## src/rtl/fetch_pkg.sv

```systemverilog
// Shared state codes, PCMUX selects and counter sizing for the LC-3 fetch sequencer.
package fetch_pkg;

    typedef enum logic [2:0] {
        ST_IDLE   = 3'd0,
        ST_FETCH1 = 3'd1,
        ST_FETCH2 = 3'd2,
        ST_FETCH3 = 3'd3,
        ST_EXEC   = 3'd4,
        ST_REDIR  = 3'd5,
        ST_ERR    = 3'd7
    } fetch_state_t;

    localparam logic [1:0] PCMUX_INC  = 2'b00;
    localparam logic [1:0] PCMUX_BUS  = 2'b01;
    localparam logic [1:0] PCMUX_ADDR = 2'b10;

    // Wait counter width; a zero timeout still needs a one-bit register.
    function automatic int cnt_width(input int timeout);
        return (timeout > 0) ? $clog2(timeout + 1) : 1;
    endfunction

endpackage

```

## src/rtl/mem_wait_timer.sv

```systemverilog
// Counts memory-wait cycles and flags the last allowed one; TIMEOUT of 0 never expires.
module mem_wait_timer
    import fetch_pkg::*;
#(
    parameter int TIMEOUT = 15
) (
    input  logic clk,
    input  logic rst_n,
    input  logic clear,
    input  logic enable,
    output logic expired
);

    localparam int CW = cnt_width(TIMEOUT);
    localparam logic [CW-1:0] CNT_MAX  = '1;
    localparam logic [CW-1:0] CNT_LAST = CW'((TIMEOUT > 0) ? TIMEOUT - 1 : 0);

    logic [CW-1:0] wait_cnt;

    // Saturating counter so a stuck memory can never wrap back under the limit.
    always_ff @(posedge clk or negedge rst_n) begin
        if (!rst_n) begin
            wait_cnt <= '0;
        end else if (clear) begin
            wait_cnt <= '0;
        end else if (enable && (wait_cnt != CNT_MAX)) begin
            wait_cnt <= wait_cnt + CW'(1);
        end
    end

    assign expired = (TIMEOUT != 0) && enable && (wait_cnt == CNT_LAST);

endmodule

```

## src/rtl/fetch_sequencer.sv

```systemverilog
// LC-3 instruction-fetch control FSM: PC/MAR/MDR/IR strobes, execute handshake,
// PC redirects and halting at instruction boundaries.
module fetch_sequencer
    import fetch_pkg::*;
#(
    parameter int TIMEOUT = 15
) (
    input  logic       Clk,
    input  logic       Reset_n,
    input  logic       Run,
    input  logic       Halt,
    input  logic       Mem_Ready,
    input  logic       Exec_Done,
    input  logic       Redirect,
    input  logic       Redirect_Src,
    output logic       GatePC,
    output logic       LD_MAR,
    output logic       LD_PC,
    output logic [1:0] PCMUX,
    output logic       Mem_OE,
    output logic       LD_MDR,
    output logic       LD_IR,
    output logic       IR_Valid,
    output logic       Fetch_Err,
    output logic [2:0] State_Dbg
);

    fetch_state_t state;
    fetch_state_t next_state;
    logic         halt_pending;
    logic         latched_src;
    logic         timer_expired;

    mem_wait_timer #(.TIMEOUT(TIMEOUT)) u_timer (
        .clk     (Clk),
        .rst_n   (Reset_n),
        .clear   (state == ST_FETCH1),
        .enable  (state == ST_FETCH2),
        .expired (timer_expired)
    );

    always_comb begin
        next_state = state;
        case (state)
            ST_IDLE:   if (Run && !halt_pending && !Halt) next_state = ST_FETCH1;
            ST_FETCH1: next_state = ST_FETCH2;
            ST_FETCH2: begin
                if (Mem_Ready)          next_state = ST_FETCH3;
                else if (timer_expired) next_state = ST_ERR;
            end
            ST_FETCH3: next_state = ST_EXEC;
            ST_EXEC: begin
                if (Exec_Done) begin
                    if (Redirect)          next_state = ST_REDIR;
                    else if (halt_pending) next_state = ST_IDLE;
                    else                   next_state = ST_FETCH1;
                end
            end
            ST_REDIR:  next_state = halt_pending ? ST_IDLE : ST_FETCH1;
            ST_ERR:    next_state = ST_ERR;
            default:   next_state = ST_IDLE;
        endcase
    end

    // A fresh Halt wins over the clear so a request arriving on the way into IDLE is kept.
    always_ff @(posedge Clk or negedge Reset_n) begin
        if (!Reset_n) begin
            state        <= ST_IDLE;
            halt_pending <= 1'b0;
            latched_src  <= 1'b0;
        end else begin
            state <= next_state;
            if (Halt)
                halt_pending <= 1'b1;
            else if (next_state == ST_IDLE)
                halt_pending <= 1'b0;
            if ((state == ST_EXEC) && Exec_Done && Redirect)
                latched_src <= Redirect_Src;
        end
    end

    always_comb begin
        GatePC    = 1'b0;
        LD_MAR    = 1'b0;
        LD_PC     = 1'b0;
        PCMUX     = PCMUX_INC;
        Mem_OE    = 1'b0;
        LD_MDR    = 1'b0;
        LD_IR     = 1'b0;
        IR_Valid  = 1'b0;
        Fetch_Err = 1'b0;
        case (state)
            ST_FETCH1: begin
                GatePC = 1'b1;
                LD_MAR = 1'b1;
                LD_PC  = 1'b1;
            end
            ST_FETCH2: begin
                Mem_OE = 1'b1;
                LD_MDR = Mem_Ready;
            end
            ST_FETCH3: LD_IR    = 1'b1;
            ST_EXEC:   IR_Valid = 1'b1;
            ST_REDIR: begin
                LD_PC = 1'b1;
                PCMUX = latched_src ? PCMUX_BUS : PCMUX_ADDR;
            end
            ST_ERR:    Fetch_Err = 1'b1;
            default:   ;
        endcase
    end

    assign State_Dbg = state;

endmodule

```

## config.mk

```make
export PLATFORM = ihp-sg13g2
export DESIGN_NAME = fetch_sequencer
export DESIGN_NICKNAME = d
export VERILOG_FILES = /design/src/rtl/fetch_pkg.sv /design/src/rtl/mem_wait_timer.sv /design/src/rtl/fetch_sequencer.sv
export SDC_FILE = /design/constraint.sdc
export NUM_CORES = 1
export LEC_CHECK = 0
export ABC_AREA = 0
export ABC_CLOCK_PERIOD_IN_PS = 1570
export CAP_MARGIN = 0
export CORE_AREA = 20 20 83 86
export CTS_BUF_LIST = sg13g2_buf_16
export DETAILED_ROUTE_END_ITERATION = 7
export DIE_AREA = 0 0 103 106
export DONT_BUFFER_PORTS = 1
export HOLD_SLACK_MARGIN = 0.08
export PLACE_DENSITY = 0.46
export SYNTH_ARGS = -nofsm -noshare
export SYNTH_HDL_FRONTEND = slang
export SYNTH_HIERARCHICAL = 1
export SYNTH_SLANG_ARGS = --single-unit
```

## constraint.sdc

```tcl
create_clock -name Clk -period 1.57 [get_ports Clk]
set_clock_uncertainty 0.15 [all_clocks]
set_input_delay 0.157 -clock Clk [delete_from_list [all_inputs] [get_ports Clk]]
set_output_delay 0.157 -clock Clk [all_outputs]
set_load 0.01 [all_outputs]
```

# Yosys cells after proc, flatten, opt, wreduce, memory -nomap -nowiden
# Cells that the tools add are included.
# op_classes
add_sub_neg	1
eq_ne	8
n_mux	20
reduce_logical	13
# ops
cell	n
one-hot mux 3 bit (7 select lines)	1
2-to-1 mux 3 bit	5
2-to-1 mux 1 bit	10
equality test 3 bit, second input constant	3
2-to-1 mux 4 bit	2
equality test 3 x 2 -> 1 bit, second input constant	2
logical AND 1 bit	6
logical NOT 3 bit	2
adder 4 x 1 -> 4 bit, second input constant	1
equality test 4 bit, second input constant	1
2-to-1 mux 2 bit	2
inequality test 4 bit, second input constant	1
nonzero test 2 bit	2
equality test 3 x 1 -> 1 bit, second input constant	1
logical NOT 1 bit	2
OR reduction 2 bit	1
# word_totals
regBits	9
inputBits	8
output_inout_bits	13
wordCells	46

# Logic depth before layout (Yosys ltp)
# logic_depth
word_depth	8
ltp_mapped	9
depth_no_buf	8

# Modules after synthesis
# The synthesis kept the hierarchy.
# by_module_without_submodules
module	n_inst	cells_per_inst	area_per_inst_um2	seq_area_each_um2
fetch_sequencer	1	45	664.1	244.9
mem_wait_timer	1	22	361.1	196.0

# Worst setup path after synthesis
# OpenSTA, ideal clock, no wires.
# synth_timing
kind	register to register
start	reg state[1] (netlist: State_Dbg[1])
end	reg state[2] (netlist: State_Dbg[2])
setup_ns	0.118
arrival_time_ns	1.007
t_required_ns	1.302
path_slack_ns	0.295
path_stages_with_launch	9
n_path_buf	1
period_less_slack_ns	1.275
cell_sequence	dfrbpq_1 buf_1 and2_1 nand2_1 nor3_1 inv_1 nor3_1 o21ai_1 nand2_1
# synth_via
elab_chain_len	5
word_cells_on_any_way	11
cone_classes	eq/ne: 6; mux: 3; reduce/logical: 2
# synth_rtl
element	line	source
from (decl)	fetch_sequencer.sv:28	fetch_state_t state;
from (signal assigned)	fetch_sequencer.sv:72	state <= next_state;
equality test 3 x 2 -> 1 bit	fetch_sequencer.sv:38	.enable (state == ST_FETCH2),
logical AND 1 bit	mem_wait_timer.sv:31	assign expired = (TIMEOUT != 0) && enable && (wait_cnt == CNT_LAST);
net timer_expired	fetch_sequencer.sv:32	logic timer_expired;
2-to-1 mux 3 bit	fetch_sequencer.sv:49	else if (timer_expired) next_state = ST_ERR;
2-to-1 mux 3 bit	fetch_sequencer.sv:48	if (Mem_Ready) next_state = ST_FETCH3;
one-hot mux 3 bit (7 select lines)	fetch_sequencer.sv:44	case (state)
net next_state[2]	fetch_sequencer.sv:29	fetch_state_t next_state;
# The timed path passes the listed nets, and every way through them passes these cells.
# A chain may end at the register's enable or synchronous reset.

# Worst setup path in the final report
# layout_timing
start	reg state[0] (netlist: State_Dbg[0])
end	out GatePC
# layout_via
elab_chain_len	2
# layout_rtl
element	line	source
equality test 3 x 1 -> 1 bit	fetch_sequencer.sv:92	case (state)
2-to-1 mux 1 bit	fetch_sequencer.sv:92	
to (decl)	fetch_sequencer.sv:16	output logic GatePC,
# Every way passes these cells.

==> Implementation_results.wiki <==
{| class="wikitable"
! Metric !! Value
|-
| Count of buffers from port buffering || 0
|-
| Number of optimization iterations in the first detailed-route pass || 4
|-
| Antenna diodes || 0
|-
| Number of different library cells in the post-synthesis netlist || 24
|-
| Number of synthesized register bits || 9
|-
| Final estimated routing congestion in global placement || 0.458
|-
| Max-Cap Viols || 0
|-
| Source-to-sink clock delay at the later pin of the worst-skew pair || 0.12 ns
|-
| Tcrit/Tclk final || 0.869
|-
| Clock tree from TritonCTS || done
|-
| Worst Setup Slack, final || 0.206 ns
|-
| Result of the run || finished clean
|-
| Post-DR vias/cell || 6.14
|-
| Endpoint kind of the worst setup timing path || output port
|-
| Period minus WS final || 1.36 ns
|-
| Area of all sequential standard cells || 441 sq um
|-
| Final net count || 89
|-
| Layout Cells excl Fill || 80
|-
| Commonest cells post-synth || dfrbpq_1, nand2_1, nor2_1, nor3_1
|-
| Final Hold Fails || 0
|-
| Number of tap instances || 0
|-
| RSZ-0062 raised after global routing || false
|-
| Overall power consumption || 1.21 mW
|-
| Clock Power Share || 0.297
|-
| Core region area || 3770 sq um
|-
| Measured slew at the worst slew-check pin || 0.270 ns
|-
| VDD IR-drop max || 2520 uV
|-
| Total vias in the final route || 491
|-
| Largest driver fanout on the critical path || 7
|-
| Post-detailed-route count of antenna-violating nets || 0
|-
| Number of top-level pins || 21
|-
| Dominant synthesized flop cell || dfrbpq_1
|-
| Routing layer with the top usage in global route || Metal2
|-
| CP Data Arrival Time || 1.06 ns
|-
| Placed cells || 71
|-
| Power density cells || 996 nW/um^2
|-
| Critical path start-end classification || flip-flop to output port
|-
| Die width || 103 um
|-
| Y dimension of the die || 106 um
|-
| Clock root cell || buf_16
|-
| Global routing usage on Metal3 || 0.0323
|-
| Wire length of the first global-routing pass || 3.30 mm
|-
| Detail-routed net length per standard cell || 26.0 um
|-
| Combined area of the multi-input logic cells || 479 sq um
|-
| Vias in the first global route || 493
|-
| Final number of setup-violating endpoints || 0
|-
| Sequential cell area fraction in the yosys report || 0.430
|-
| Post-detailed-route DRC marker count || 0
|-
| Final slew viol count || 0
|-
| H-tree levels || 1
|-
| Maximum achievable frequency || 0.733 GHz
|-
| Number of cells on the worst reg-to-reg path || 6
|-
| Overall routing resource usage || 0.0281
|-
| Place WS || 0.294 ns
|-
| Cell type with the largest total area after synthesis || dfrbpq_1
|-
| Synthesized area divided by synthesized cell count || 15.3 sq um
|-
| Number of buffers on the longest clock path || 2
|-
| Required time at the worst-slack endpoint || 1.26 ns
|-
| DP Wirelength || 1.66 mm
|-
| Kind of start point of the critical path || flip-flop
|-
| Sw Pwr || 337 uW
|-
| Metal2 Usage GRT || 0.0892
|-
| Register-to-register setup slack || 0.32 ns
|-
| Synthesized area || 1030 sq um
|-
| Type of the tightest min-delay check || input port to flip-flop
|-
| DR iter-0 viols || 36
|-
| Worst-case headroom to the max-slew limit || 0.892
|-
| Initial core utilization || 0.272
|-
| Top-count cell post-synth || dfrbpq_1
|-
| Total Die Area || 10,900 sq um
|-
| Cell count after synthesis || 67
|-
| Maximum number of pins on one net before global-route repair || 10
|-
| Internal portion of total power || 871 uW
|-
| Total CTS buffers || 3
|-
| Number of resized instances in the post-cts repair step || 0
|-
| Layout-stage area growth over the synthesis result || 18.4%
|-
| Final-layout setup total negative slack || 0 ns
|-
| Part of the power in registers || 0.430
|-
| Routed WL || 2.08 mm
|-
| Global route overflow || 0
|-
| Gate power share || 0.274
|-
| Clock edge transition at the registers on the reported setup and hold paths || 0.02 ns
|-
| Number of rows created at floorplan || 16
|-
| Layout fillers || 264
|-
| Switching portion of total power || 0.279
|-
| Number of cells on the worst hold path || 2
|-
| Proportion of netlist area held by the largest area contributor || 0.430
|-
| Reported leakage power || 165 nW
|-
| Number of warning messages in the yosys log || 4
|-
| Antenna violations before repair || 0
|-
| Top cells by area, synth || dfrbpq_1, nor3_1, nand2_1, buf_16, nor2_1
|-
| Grt Metal4 use || 0
|-
| Max-fanout violation count || 0
|-
| Clock sinks || 9
|-
| Fraction of layout cells with a size suffix above 1 || 0.0750
|-
| Synthesized net count || 75
|}
[layout make-up]
type / instances / area share
clock buffer: 3 / 0.112
clock inverter: 1 / 0.00448
sequential: 9 / 0.363
multi-input combinational: 50 / 0.395
inverter: 4 / 0.0179
timing repair buffer: 13 / 0.108
[layer usage]
layer | part of all wire | wire length [um] | vias up
Metal1 | - | - | 261
Metal5 | 0 | 0 | -
Metal3 | 0.37 | 764 | 2
Metal4 | 0.00096 | 2 | 0
Metal2 | 0.63 | 1310 | 228
[worst paths after layout]
| path | from | to |
|---|---|---|
| worst min register to register | halt_pending$_DFFE_PN0P_ | halt_pending$_DFFE_PN0P_ |
| min in group asynchronous | Reset_n | u_timer/wait_cnt[3]$_DFFE_PN0P_ |
| worst max-delay path | State_Dbg[0]$_DFF_PN0_ | GatePC |
| worst max register to register | State_Dbg[0]$_DFF_PN0_ | u_timer/wait_cnt[3]$_DFFE_PN0P_ |
| worst min-delay path | Exec_Done | latched_src$_DFFE_PN0P_ |
| max in group asynchronous | Reset_n | State_Dbg[1]$_DFF_PN0_ |
[worst max-delay path, stage by stage, from the launching register on]
cell	delay, ns
dfrbpq_1	0.24
buf_1	0.17
nand2b_1	0.12
nor2_1	0.25
buf_1	0.16
[power groups by stage]
| stage | sequential (mW) | combinational, mW | clock, mW |
|---|---|---|---|
| finish | 0.519 | 0.331 | 0.359 |
| global route | 0.533 | 0.381 | 0.375 |
| CTS | 0.520 | 0.341 | 0.366 |
| detailed placement | 0.522 | 0.331 | 0 |
| global placement | 0.523 | 0.328 | 0 |
| floorplan | 0.516 | 0.305 | 0 |
[layout by cell type (no fill, tap or decap), types with 3 or more instances in the layout]
| cell | n |
|---|---|
| nor3_1 | 6 |
| inv_1 | 5 |
| and3_1 | 3 |
| nor2_1 | 6 |
| dfrbpq_1 | 9 |
| nand3_1 | 3 |
| dlygate4sd3_1 | 4 |
| nand2_1 | 7 |
| a21oi_1 | 3 |
| buf_16 | 3 |
| buf_1 | 9 |
| nand2b_1 | 4 |
| o21ai_1 | 4 |
| and2_1 | 3 |
[through the flow]
stage | util | cell area (sq um) | hold slack, ns
after floorplan | - | 1030 | 0.104
after detailed placement | 0.265 | 1000 | 0.111
after global placement | 0.265 | 1000 | 0.109
after CTS | 0.320 | 1210 | 0.0920
final | 0.322 | 1210 | 0.0954
after global routing | 0.322 | 1210 | 0.109
[logic make-up after synthesis]
kind of cell	share of synthesized area
flops	0.430
simple gates	0.347
mux	0.0177
compound gates	0.103
buf+inv	0.103
[what timing repair did]
action	in CTS	in global routing
hold buffers	4	0
setup buffers	0	0
hold endpoints to repair	12	0
[flip-flops by register name, summed over array words and instances (netlist names)]
register,count
u_timer/wait_cnt,4
halt_pending,1
latched_src,1
State_Dbg,3
Power figures use the tool's default switching activity.
